File: src/rtl/stage_result_fifo.sv
// stage_result_fifo: fall-through result FIFO with level, sticky overflow, pop counter and optional checksum
// Ports: clk, rst (async active-high); in_valid/in_data/in_ready upstream handshake;
//   out_valid/out_data/out_ready downstream handshake; level = occupancy 0..DEPTH;
//   overflow = sticky "offered while full"; checksum = running sum of accepted words
//   (only when STAGE_RESULT_FIFO_CHECKSUM_EN is defined, else 0); pop_count = words delivered.
module stage_result_fifo #(
  parameter int DEPTH = 4
) (
  input  logic        clk,
  input  logic        rst,
  input  logic        in_valid,
  input  logic [31:0] in_data,
  output logic        in_ready,
  output logic        out_valid,
  output logic [31:0] out_data,
  input  logic        out_ready,
  output logic [4:0]  level,
  output logic        overflow,
  output logic [31:0] checksum,
  output logic [31:0] pop_count
);
  localparam int AW = $clog2(DEPTH);
  typedef enum logic [1:0] {EMPTY, PARTIAL, FULL} state_t;
  state_t state, state_nx;
  logic [31:0] mem [DEPTH];
  logic [AW-1:0] wr_ptr, rd_ptr;
  logic push, pop;
  assign in_ready  = level != 5'(DEPTH);
  assign out_valid = level != 5'd0;
  assign out_data  = out_valid ? mem[rd_ptr] : 32'd0;
  assign push      = in_valid && in_ready;
  assign pop       = out_valid && out_ready;
  always_comb begin
    state_nx = EMPTY;
    case (state)
      EMPTY:   state_nx = push ? PARTIAL : EMPTY;
      PARTIAL: state_nx = (push && !pop && level == 5'(DEPTH - 1)) ? FULL :
                          (pop && !push && level == 5'd1) ? EMPTY : PARTIAL;
      FULL:    state_nx = pop ? PARTIAL : FULL;
      default: state_nx = EMPTY;
    endcase
  end
  always_ff @(posedge clk or posedge rst) begin
    if (rst) begin
      state     <= EMPTY;
      wr_ptr    <= '0;
      rd_ptr    <= '0;
      level     <= '0;
      overflow  <= 1'b0;
      pop_count <= '0;
    end else begin
      state     <= state_nx;
      wr_ptr    <= push ? wr_ptr + 1'b1 : wr_ptr;
      rd_ptr    <= pop ? rd_ptr + 1'b1 : rd_ptr;
      level     <= level + 5'(push) - 5'(pop);
      overflow  <= overflow | (in_valid & ~in_ready);
      pop_count <= pop_count + 32'(pop);
    end
  end
  // Storage is deliberately left out of reset; pointers and level alone define validity.
  always_ff @(posedge clk) begin
    if (push) mem[wr_ptr] <= in_data;
  end
`ifdef STAGE_RESULT_FIFO_CHECKSUM_EN
  always_ff @(posedge clk or posedge rst) begin
    if (rst) checksum <= '0;
    else     checksum <= push ? checksum + in_data : checksum;
  end
`else
  assign checksum = 32'd0;
`endif
endmodule

File: config.mk
export PLATFORM = ihp-sg13g2
export DESIGN_NAME = stage_result_fifo
export DESIGN_NICKNAME = d
export VERILOG_FILES = /design/src/rtl/stage_result_fifo.sv
export SDC_FILE = /design/constraint.sdc
export NUM_CORES = 1
export LEC_CHECK = 0
export BUFFER_PORTS_ARGS = -buffer_cell sg13g2_buf_2
export CAP_MARGIN = 15
export CORE_MARGIN = 20
export CORE_UTILIZATION = 35
export DETAILED_ROUTE_END_ITERATION = 7
export GPL_ROUTABILITY_DRIVEN = 0
export SYNTH_ARGS = -nofsm -noshare
export SYNTH_HDL_FRONTEND = slang
export SYNTH_SLANG_ARGS = --single-unit
export TNS_END_PERCENT = 10
File: constraint.sdc
create_clock -name clk -period 1.7 [get_ports clk]
set_input_delay 0.425 -clock clk [delete_from_list [all_inputs] [get_ports clk]]
set_output_delay 0.425 -clock clk [all_outputs]
set_load 0.05 [all_outputs]
File: ihp-sg13g2_excerpts/config.mk
# Excerpt of ihp-sg13g2/config.mk
# The design's config.mk overrides what is set with ?=.
export DONT_USE_CELLS += \
sg13g2_lgcp_1 \
sg13g2_sighold \
sg13g2_slgcp_1 \
sg13g2_dfrbp_2
export CORE_MARGIN ?= 17.5
export PLACE_DENSITY ?= 0.65
export MIN_ROUTING_LAYER    ?= Metal2
export MAX_ROUTING_LAYER    ?= Metal5
File: ihp-sg13g2_excerpts/tech.lef
# Excerpt of ihp-sg13g2/lef/sg13g2_tech.lef
LAYER Metal1
  TYPE ROUTING ;
  DIRECTION HORIZONTAL ;
  PITCH 0.42 ;
  WIDTH 0.16 ;
END Metal1
LAYER Metal2
  TYPE ROUTING ;
  DIRECTION VERTICAL ;
  PITCH 0.48 ;
  WIDTH 0.20 ;
END Metal2
LAYER Metal3
  TYPE ROUTING ;
  DIRECTION HORIZONTAL ;
  PITCH 0.42 ;
  WIDTH 0.20 ;
END Metal3
LAYER Metal4
  TYPE ROUTING ;
  DIRECTION VERTICAL ;
  PITCH 0.48 ;
  WIDTH 0.20 ;
END Metal4
LAYER Metal5
  TYPE ROUTING ;
  DIRECTION HORIZONTAL ;
  PITCH 0.42 ;
  WIDTH 0.20 ;
END Metal5
# Excerpt of ihp-sg13g2/lef/sg13g2_stdcell.lef
SITE CoreSite
  CLASS CORE ;
  SIZE 0.48 BY 3.78 ;
END CoreSite
File: ihp-sg13g2_excerpts/setRC.tcl
# Excerpt of ihp-sg13g2/setRC.tcl
# Resistance in kohm and capacitance in pF, per um of wire. Final timing uses extracted values instead.
set_layer_rc -layer Metal2 -resistance 2.53519E-03 -capacitance 1.69121E-04
set_layer_rc -layer Metal3 -resistance 1.54329E-03 -capacitance 1.82832E-04
set_layer_rc -layer Metal4 -resistance 6.31424E-04 -capacitance 1.66454E-04
set_layer_rc -layer Metal5 -resistance 6.84051E-04 -capacitance 8.57431E-05
set_wire_rc -signal -resistance 2.07259E-03 -capacitance 1.73072E-04
set_wire_rc -clock -resistance 2.48603E-03 -capacitance 1.44812E-04
File: ihp-sg13g2_excerpts/cells.lib
/* Excerpt of the cell library that the flow read, with its values unchanged. It holds, for a
   selection of cell families, the type with the most instances after synthesis of run 1. Some cells
   of the worst setup path after layout of run 1 are included. Delay tables are given for some arcs
   of that path. Where several tables fit an arc's edges, the slowest sets its delay; tables that
   set no delay on this path are left out. The other tables are samples, cut to their first index
   points. Other cells, attributes and tables are omitted. */
/* ihp-sg13g2/lib/sg13g2_stdcell_typ_1p20V_25C.lib */
library (sg13g2_stdcell_typ_1p20V_25C) {
  delay_model : table_lookup;
  capacitive_load_unit (1,pf);
  leakage_power_unit : "1pW";
  time_unit : "1ns";
  voltage_unit : "1V";
  nom_temperature : 25;
  nom_voltage : 1.2;
  operating_conditions (sg13g2_stdcell_typ_1p20V_25C) {
    process : 1;
    temperature : 25;
    voltage : 1.2;
  }
  lu_table_template (TIMING_DELAY_7x7ds1) {
    variable_1 : input_net_transition;
    variable_2 : total_output_net_capacitance;
  }
  power_lut_template (passive_POWER_7x1ds1) {
    variable_1 : input_transition_time;
  }
  cell (sg13g2_buf_1) {
    area : 7.2576;
    cell_leakage_power : 110.317;
    pin (X) {
      direction : "output";
      function : "A";
    }
    pin (A) {
      direction : "input";
      capacitance : 0.00226339;
    }
  }
  cell (sg13g2_buf_2) {
    area : 9.072;
    pin (X) {
      direction : "output";
      function : "A";
      timing () {
        related_pin : "A";
        timing_sense : positive_unate;
        timing_type : combinational;
        cell_fall (TIMING_DELAY_7x7ds1) {
          index_1 ("0.0186, 0.0966, 0.174, 0.3294, 0.6408, 1.263, 2.5074");
          index_2 ("0.001, 0.0468, 0.078, 0.1296, 0.216, 0.36, 0.6");
          values ( \
            "0.0610477, 0.122568, 0.157706, 0.215185, 0.311077, 0.470558, 0.736255", \
            "0.0973287, 0.160149, 0.195372, 0.252816, 0.348678, 0.508213, 0.773823", \
            "0.121182, 0.185907, 0.221283, 0.278717, 0.374545, 0.533945, 0.799671", \
            "0.154834, 0.224317, 0.259635, 0.317004, 0.4127, 0.572011, 0.837483", \
            "0.200369, 0.278554, 0.314848, 0.371552, 0.466412, 0.625818, 0.890958", \
            "0.25536, 0.348347, 0.386094, 0.442896, 0.537948, 0.696205, 0.961124", \
            "0.323575, 0.436744, 0.478766, 0.539276, 0.635419, 0.794093, 1.05872" \
          );
        }
      }
    }
    pin (A) {
      direction : "input";
      capacitance : 0.00261926;
    }
  }
  cell (sg13g2_dfrbpq_1) {
    area : 48.9888;
    cell_leakage_power : 510.516;
    pin (Q) {
      direction : "output";
      function : "IQ";
    }
    pin (CLK) {
      direction : "input";
      capacitance : 0.00276968;
      internal_power () {
        rise_power (passive_POWER_7x1ds1) {
          index_1 ("0.0186, 0.0966, 0.174");
          values ( \
            "0.0110468, 0.0106605, 0.0106869" \
          );
        }
      }
    }
    pin (D) {
      direction : "input";
      capacitance : 0.00141962;
    }
    pin (RESET_B) {
      direction : "input";
      capacitance : 0.00508666;
    }
    ff (IQ,IQN) {
      clear : "RESET_B'";
      clocked_on : "CLK";
      next_state : "D";
    }
  }
  cell (sg13g2_dfrbpq_2) {
    area : 50.8032;
    pin (Q) {
      direction : "output";
      function : "IQ";
      timing () {
        related_pin : "CLK";
        timing_sense : non_unate;
        timing_type : rising_edge;
        cell_rise (TIMING_DELAY_7x7ds1) {
          index_1 ("0.0186, 0.0966, 0.174, 0.3294, 0.6408, 1.263, 2.5074");
          index_2 ("0.001, 0.0468, 0.078, 0.1296, 0.216, 0.36, 0.6");
          values ( \
            "0.167479, 0.239245, 0.282804, 0.354412, 0.474129, 0.673521, 1.006", \
            "0.205028, 0.276785, 0.320311, 0.392013, 0.511729, 0.711206, 1.04357", \
            "0.230715, 0.302456, 0.345941, 0.417511, 0.537241, 0.736556, 1.0695", \
            "0.269105, 0.340814, 0.384362, 0.455974, 0.575667, 0.774967, 1.10725", \
            "0.3243, 0.396061, 0.439583, 0.511148, 0.630938, 0.830225, 1.16242", \
            "0.400433, 0.47233, 0.515871, 0.587529, 0.707205, 0.906748, 1.23883", \
            "0.502744, 0.575123, 0.618683, 0.690349, 0.810033, 1.00941, 1.34157" \
          );
        }
      }
    }
    pin (CLK) {
      direction : "input";
      capacitance : 0.00277906;
    }
    pin (D) {
      direction : "input";
      capacitance : 0.00142328;
    }
    pin (RESET_B) {
      direction : "input";
      capacitance : 0.00513072;
    }
    ff (IQ,IQN) {
      clear : "RESET_B'";
      clocked_on : "CLK";
      next_state : "D";
    }
  }
  cell (sg13g2_mux2_1) {
    area : 18.144;
    cell_leakage_power : 246.339;
    pin (X) {
      direction : "output";
      function : "(!S*A0)+(S*A1)";
    }
    pin (A0) {
      direction : "input";
      capacitance : 0.00278055;
    }
    pin (A1) {
      direction : "input";
      capacitance : 0.00288461;
    }
    pin (S) {
      direction : "input";
      capacitance : 0.00505031;
    }
  }
  cell (sg13g2_mux4_1) {
    area : 38.1024;
    pin (X) {
      direction : "output";
      function : "(A0*(!S0*!S1))+(A1*(S0*!S1))+(A2*(!S0*S1))+(A3*(S0*S1))";
      timing () {
        related_pin : "S0";
        timing_sense : negative_unate;
        timing_type : combinational;
        when : "(A2 * !A3 * S1)";
        cell_fall (TIMING_DELAY_7x7ds1) {
          index_1 ("0.0186, 0.0966, 0.174, 0.3294, 0.6408, 1.263, 2.5074");
          index_2 ("0.001, 0.0234, 0.039, 0.0648, 0.108, 0.18, 0.3");
          values ( \
            "0.194835, 0.275779, 0.316005, 0.376246, 0.473544, 0.633285, 0.898353", \
            "0.234428, 0.315231, 0.355565, 0.416041, 0.513167, 0.672991, 0.938279", \
            "0.259685, 0.3404, 0.380296, 0.440952, 0.538142, 0.697789, 0.963171", \
            "0.296848, 0.377372, 0.417106, 0.477745, 0.574825, 0.734406, 0.999884", \
            "0.352369, 0.433161, 0.472763, 0.533236, 0.630368, 0.789764, 1.05485", \
            "0.432988, 0.514317, 0.554269, 0.61458, 0.711835, 0.871289, 1.13639", \
            "0.545097, 0.628162, 0.66899, 0.729649, 0.827378, 0.987331, 1.25271" \
          );
        }
      }
    }
    pin (A0) {
      direction : "input";
      capacitance : 0.0027824;
    }
    pin (A1) {
      direction : "input";
      capacitance : 0.00275974;
    }
    pin (A2) {
      direction : "input";
      capacitance : 0.00278105;
    }
    pin (A3) {
      direction : "input";
      capacitance : 0.00284281;
    }
    pin (S0) {
      direction : "input";
      capacitance : 0.00824878;
    }
    pin (S1) {
      direction : "input";
      capacitance : 0.00501805;
    }
  }
}
# Cells and area after synthesis of run 1, for the excerpt's cell types
# cell count total_area_um2
set synth_cells_by_type {}
lappend synth_cells_by_type {dfrbpq_1 170 8328.1}
lappend synth_cells_by_type {mux2_1 127 2304.3}
lappend synth_cells_by_type {buf_1 55 399.2}
lappend synth_cells_by_type {mux4_1 32 1219.3}
lappend synth_cells_by_type {buf_2 6 54.4}
lappend synth_cells_by_type {{other types (31)} 204 2433.0}
lappend synth_cells_by_type {{all cells} 594 14738.3}

# Slew, load and delay along the final worst setup path of run 1
# Loads are pin plus wire capacitance. Wire resistance can move a delay away from a plain table lookup.
dict set report layout_launch {
  path_kind {register to output}
  launch_clk_at_ns 0.3655
}
# cell arc edge_in_out input_wire_delay_ns in_slew_ns fanout load_cap_pF cell_delay_ns out_arrival_ns
set layout_path_arcs {}
lappend layout_path_arcs {dfrbpq_2 {CLK to Q} {rise to rise} 0.0000 0.0261 3 0.0263 0.2104 0.5760}
lappend layout_path_arcs {buf_4 {A to X} {rise to rise} 0.0006 0.0648 8 0.1073 0.1800 0.7565}
lappend layout_path_arcs {mux4_1 {S0 to X} {rise to fall} 0.0029 0.1181 1 0.0097 0.2726 1.0320}
lappend layout_path_arcs {nor2b_1 {B_N to Y} {fall to fall} 0.0001 0.0577 1 0.0033 0.0814 1.1135}
lappend layout_path_arcs {buf_2 {A to X} {fall to fall} 0.0000 0.0254 1 0.0542 0.1335 1.2470}
dict set report layout_capture {
  arrival_ns 1.2480
  t_required_ns 1.2750
  path_slack_ns 0.0270
}

==> results of run 1 <==
[final cells by class]
type	count	area, sq um
Fill cell	2365	22500
Sequential cell	170	8340
Multi-Input combinational cell	332	5460
Timing Repair Buffer	172	1970
Clock buffer	49	1500
Tie cell	160	1160
Inverter	13	70.8
Clock inverter	10	54.4
[kinds of logic (layout without fill, tap and decap cells)]
logic type / Yosys count / in the layout / synth area share (%)
muxes: 161 / 161 / 24.2
DFF: 170 / 170 / 56.5
and+or+nand+nor: 117 / 117 / 7.79
xor gates and xnor gates: 40 / 40 / 3.94
AOI/OAI and AO/OA: 14 / 14 / 0.984
other: 2 / 160 / 0.0985
buffers and inverters: 90 / 244 / 6.50
[worst max-delay path, stage by stage (launching register included)]
cell,delay (ns)
dfrbpq_2,0.21
buf_4,0.18
mux4_1,0.27
nor2b_1,0.08
buf_2,0.13
[final timing paths]
kind                                          from                      end  slack, ns  cells after the start
setup / recovery             rd_ptr[0]$_DFFE_PP0P_             out_data[23]       0.03                      4
hold / removal                         in_data[22]     mem[1][22]$_DFFE_PP_       0.27                      2
setup reg to reg                level[0]$_DFF_PP0_     mem[2][18]$_DFFE_PP_       0.22                      8
hold reg to reg            pop_count[31]$_DFF_PP0_  pop_count[31]$_DFF_PP0_       0.27                      1
max in group asynchronous                      rst  pop_count[16]$_DFF_PP0_       0.94                      4
min in group asynchronous                      rst       level[0]$_DFF_PP0_       0.40                      2
[report_power, final]
part / switching [W] / total [W] / internal, W
Clock: 0.00132 / 0.00413 / 0.00281
Sequential: 0.000686 / 0.00853 / 0.00784
Combinational: 0.00340 / 0.00711 / 0.00371
[per-stage QoR]
stage          hold slack [ns]  total power (W)  worst slack [ns]
2_1_floorplan            0.287           0.0135            0.0922
3_3_place_gp             0.266           0.0149             0.175
3_5_place_dp             0.272           0.0150             0.132
4_1_cts                  0.243           0.0199           -0.0138
5_1_grt                  0.234           0.0206           -0.0563
6_report                 0.269           0.0198            0.0270
[Yosys cell counts (all sizes together), types with 4 or more instances]
cell type / instances / area, sq um
nor2b: 36 / 327
xor2: 26 / 377
nor2: 5 / 36.3
inv: 13 / 70.8
nand4: 12 / 131
nand2: 14 / 105
nor4: 24 / 272
buf: 77 / 887
mux4: 32 / 1220
mux2: 129 / 2340
nor3: 5 / 45.4
xnor2: 14 / 203
dfrbpq: 170 / 8330
o21ai: 4 / 36.3
nand3: 5 / 45.4
a21oi: 5 / 50.8
[flip-flops by register name (all words and copies together) (netlist names)]
register and cells:
level 5, wr_ptr 2, pop_count 32, mem 128, rd_ptr 2, overflow 1
[metal layers]
metal | track usage (%) | share of wire (%) | up-vias
Metal1 | - | - | 2705
Metal3 | 9.47 | 44 | 65
Metal4 | 0 | 1.1 | 6
Metal2 | 14.5 | 54 | 2201
Metal5 | 0 | 0.053 | -
[what timing repair did]
| item | CTS | global route |
|---|---|---|
| setup buffers | 6 | 1 |
| pin swaps | 2 | 0 |
| gates resized for setup | 58 | 8 |
| setup endpoints to repair | 33 | 33 |
==> reports/results.ini, run 1 <==
[worst_setup_path]
cp-end-kind=output port
path_class=reg -> out
critPathArrivalTime_ns=1.25
crit_required_ns=1.27
cp-start-kind=flop
crit_fanout=8

[pwr]
powerDensity_mw_per_mm2=1060
irDropWorstVdd_v=0.00821
p_leak_nw=1540

[sta]
worst_clock_skew_ns=0.00590
tns_ns=0
setup_viol=0
relSlewSlack_pct=90.8
grt_setup_unrepaired=yes
drv_fanout=1
fmax_mhz=598
period_minus_slack_ns=1.67
finalHoldViolCount=0
tightest_slew_ns=0.230
finalCritPeriodShare_pct=98.4
drv_slew=0

[cts]
cts_made_buffers=49
root_buffer=buf_8
clockBufferDepth=3
cts.sinks=170
ctsHtreeMaxLevel=5
clock_latency_ns=0.37
path_clk_slew_ns=0.03
cts_hold_buf=0
cts_tree=built

[cells_and_area]
design_area_sq_mm=0.0186
diodes=0
mostFrequentLayoutCells=dfrbpq_1, tiehi, mux2_1
mostFrequentLayoutCell=dfrbpq_1
drive_gt1_share_pct=22.7
stdcell_count=906
area_growth_pct=26.0
fin_nets=934
post-route-util_pct=45.2

[global_route]
grt_start_max_net_pins=17
first_global_vias=5490
grt_usage_pct=5.85
grt_pass1_wl_um=40200
antenna_found_initial=0
grt_overflow=0

[route]
drt-total-wl_um=26500
first_pass_iters=4
drc=0
routedLengthmetal2_um=14400
dr_wl_metal4_um=288
wl_per_cell_um=29.3
via_per_inst=5.49
wl_metal3_um=11800
vias=4977
first_iter_violations=232
final_antenna_net_count=0

[synth]
avgSynthCellArea_sq_um=24.8
netlist_instances=594
syn-cell-area_sq_mm=0.0147
ys_warn_count=1
ys_ff_latch=170
yosysUniqueCellTypes=36
ys_seq_area_share_pct=56.5
ys.flop_type=dfrbpq_1

[floorplanning]
nWellTaps=0
num_rows=53
ioPinCount=140
start_util_pct=35.9
fp.dieArea_sq_mm=0.0601
fp.dieW_um=245
core_area_sq_mm=0.0411
die_h_um=245

[place]
postPlaceCellArea_sq_mm=0.0165
dpl.cell_count=840
hpwl_um=19600
io_buffers=107

[run_status]
violations=max-fanout violations
status=finished with violations

[min_path]
hold_class=in -> reg

[job]
cap_violations=0

Note: power is estimated with default switching activity, not from simulation.
==> run 2: changes to the inputs <==
--- a/config.mk
+++ b/config.mk
@@ -6,9 +6,9 @@
 export NUM_CORES = 1
 export LEC_CHECK = 0
-export BUFFER_PORTS_ARGS = -buffer_cell sg13g2_buf_2
 export CAP_MARGIN = 15
 export CORE_MARGIN = 20
 export CORE_UTILIZATION = 35
 export DETAILED_ROUTE_END_ITERATION = 7
+export DONT_BUFFER_PORTS = 1
 export GPL_ROUTABILITY_DRIVEN = 0
 export SYNTH_ARGS = -nofsm -noshare
==> constraint.sdc (replaced) <==
create_clock -name clk -period 2.1 [get_ports clk]
set_input_delay 0.525 -clock clk [delete_from_list [all_inputs] [get_ports clk]]
set_output_delay 0.525 -clock clk [all_outputs]
set_load 0.005 [all_outputs]
==> run 2 against run 1 <==
Compared with the run above:
- the run still ends with max-fanout violations unresolved
- first-iteration DRC count shrank 12%
- critical endpoint is now out_data[4]
- total power fell by 32%
- largest power group unchanged
- clock power decreased by 19%
- sequential share of layout area up 3.9 points
- critical path type unchanged
- clock skew up 0.0035 ns
- critical path depth is 1 lower
==> reports/results.ini, run 2 (synthesis results as in run 1) <==
[worst_setup_path]
critPathArrivalTime_ns=1.43  ; +0.18 ns
cp_cell_sequence=buf_1 > mux4_1 > nor2b_1
cpMaxStageDelayCell=dfrbpq_1
cp-end-kind=output port
critPathBufInv=1  ; -1
path_class=reg -> out
r2r_slack_ns=0.41  ; +0.19 ns
cp-start-kind=flop
crit_required_ns=1.57  ; +0.30 ns
cp.depth=3  ; -1
r2r_cells=7  ; -1
cp_top_family=flip-flops
cp_slowest_stage_delay_ns=0.35  ; +0.08 ns
crit_fanout=7  ; -1

[cts]
cts.sinks=170  ; unchanged
root_buffer=buf_8
ctsHtreeMaxLevel=5  ; unchanged
clockBufferDepth=3  ; unchanged
clock_latency_ns=0.37  ; about the same
cts_made_buffers=49  ; unchanged
path_clk_slew_ns=0.03  ; about the same
cts_tree=built

[pwr]
pwr-share-clk_pct=24.8  ; +3.9 points
powerDensity_mw_per_mm2=788  ; -26%
p_leak_nw=1620  ; +5.2%
switchingPower_w=0.00281  ; -48%
p_sw_share_pct=20.9  ; -6.4 points
irDropWorstVdd_v=0.00827  ; +0.66%
p_comb_share_pct=23.4  ; -13 points
internal_power_w=0.0106  ; -26%
power_frac_seq_pct=51.8  ; +8.7 points
total_power_w=0.0134  ; -32%

[sta]
finalCritPeriodShare_pct=93.0
period_minus_slack_ns=1.95
relSlewSlack_pct=88.1  ; -2.7 points
setup_viol=0  ; unchanged
tightest_slew_ns=0.299  ; +0.0686 ns
worst_clock_skew_ns=0.00936  ; +0.00346 ns
fmax_mhz=512
drv_fanout=1  ; unchanged
drv_slew=0  ; unchanged
finalHoldViolCount=0  ; unchanged

[cells_and_area]
largest_reg_flops=128  ; unchanged
drive_gt1_share_pct=8.04  ; -15 points
reg.largest.list=mem x128, pop_count x32, level x5
fin_nets=824  ; -12%
regMostFlops=mem
diodes=0  ; unchanged
mostFrequentLayoutCells=dfrbpq_1, tiehi, mux2_1
mostFrequentLayoutCell=dfrbpq_1
area_growth_pct=15.7
stdcell_count=796  ; -12%
fill_cells=2357  ; -0.34%

[floorplanning]
nWellTaps=0  ; unchanged
fp.dieW_um=245  ; unchanged
die_h_um=245  ; unchanged
core_area_sq_mm=0.0411  ; unchanged
fp.dieArea_sq_mm=0.0601  ; unchanged
start_util_pct=35.9  ; unchanged
num_rows=53  ; unchanged
ioPinCount=140  ; unchanged

[job]
cap_violations=0  ; unchanged

[place]
io_buffers=0  ; -100%
dpl.cell_count=735  ; -13%
hpwl_um=19200  ; -2.0%

[route]
drc=0  ; unchanged
wl_per_cell_um=32.2  ; +9.9%
drt-total-wl_um=25600  ; -3.4%
final_antenna_net_count=0  ; unchanged
via_per_inst=5.73  ; +4.3%
first_pass_iters=4  ; unchanged
vias=4562  ; -8.3%
first_iter_violations=205  ; -12%

[run_status]
status=finished with violations
violations=max-fanout violations

[min_path]
hold_class=in -> reg
holdPathStages=1  ; -1

[global_route]
grt_overflow=0  ; unchanged
grt_usage_pct=5.66  ; -0.19 points
antenna_found_initial=0  ; unchanged
grt_pass1_wl_um=38500  ; -4.1%
first_global_vias=5111  ; -6.9%
grt_start_max_net_pins=17  ; unchanged

==> run 2: changes by cell type in the layout (fill, tap and decap cells not counted), sizes merged <==
cell	previous run	this run
buf	221	111
==> run 2: routing by layer <==
layer   vias to the layer above  global-route usage, %  routed length [um]
Metal2                     2035                   13.3               13400
Metal1                     2495                      -                   -
Metal5                        -                      0                   0
Metal3                       32                   9.62               11900
Metal4                        0                  0.130                 262
==> run 2: path summary, 6_finish.rpt <==
path / from / to
min in group asynchronous: rst / pop_count[31]$_DFF_PP0_
worst min-delay path: in_data[18] / mem[3][18]$_DFFE_PP_
worst min register to register: pop_count[31]$_DFF_PP0_ / pop_count[31]$_DFF_PP0_
worst max register to register: level[0]$_DFF_PP0_ / mem[0][0]$_DFFE_PP_
worst max-delay path: rd_ptr[0]$_DFFE_PP0P_ / out_data[4]
max in group asynchronous: rst / pop_count[8]$_DFF_PP0_
==> run 2: power groups by stage <==
stage	Clock, W	Combinational [W]	Sequential (W)
2_1_floorplan	0	0.00289	0.00672
3_3_place_gp	0	0.00318	0.00702
3_5_place_dp	0	0.00320	0.00704
4_1_cts	0.00338	0.00323	0.00701
5_1_grt	0.00353	0.00345	0.00711
6_report	0.00333	0.00315	0.00696
==> run 2: cell type report <==
type | instances | area [sq um] | share of cell area, %
sequential | 170 | 8330 | 48.8
inverter | 13 | 70.8 | 0.415
timing repair buffer | 62 | 495 | 2.90
tie | 160 | 1160 | 6.81
multi-input combinational | 332 | 5440 | 31.9
clock inverter | 10 | 54.4 | 0.319
clock buffer | 49 | 1500 | 8.82
==> run 2: repair_timing <==
action                     4_1_cts  5_1_grt
hold buffers                     0        0
setup endpoints to repair        0       15
gates resized for setup          0        1
setup buffers                    0        2
==> run 2: per-stage QoR <==
stage                     util, %  setup WS, ns  hold slack, ns  setup TNS [ns]  area, sq um
after floorplan                 -         0.621           0.264               0        15900
after global placement       37.7         0.388           0.290               0        15500
after detailed placement     37.7         0.345           0.290               0        15500
after CTS                    41.5        0.0283           0.252               0        17000
after global routing         41.5      -0.00234           0.237        -0.00234        17100
final                        41.5         0.146           0.281               0        17100
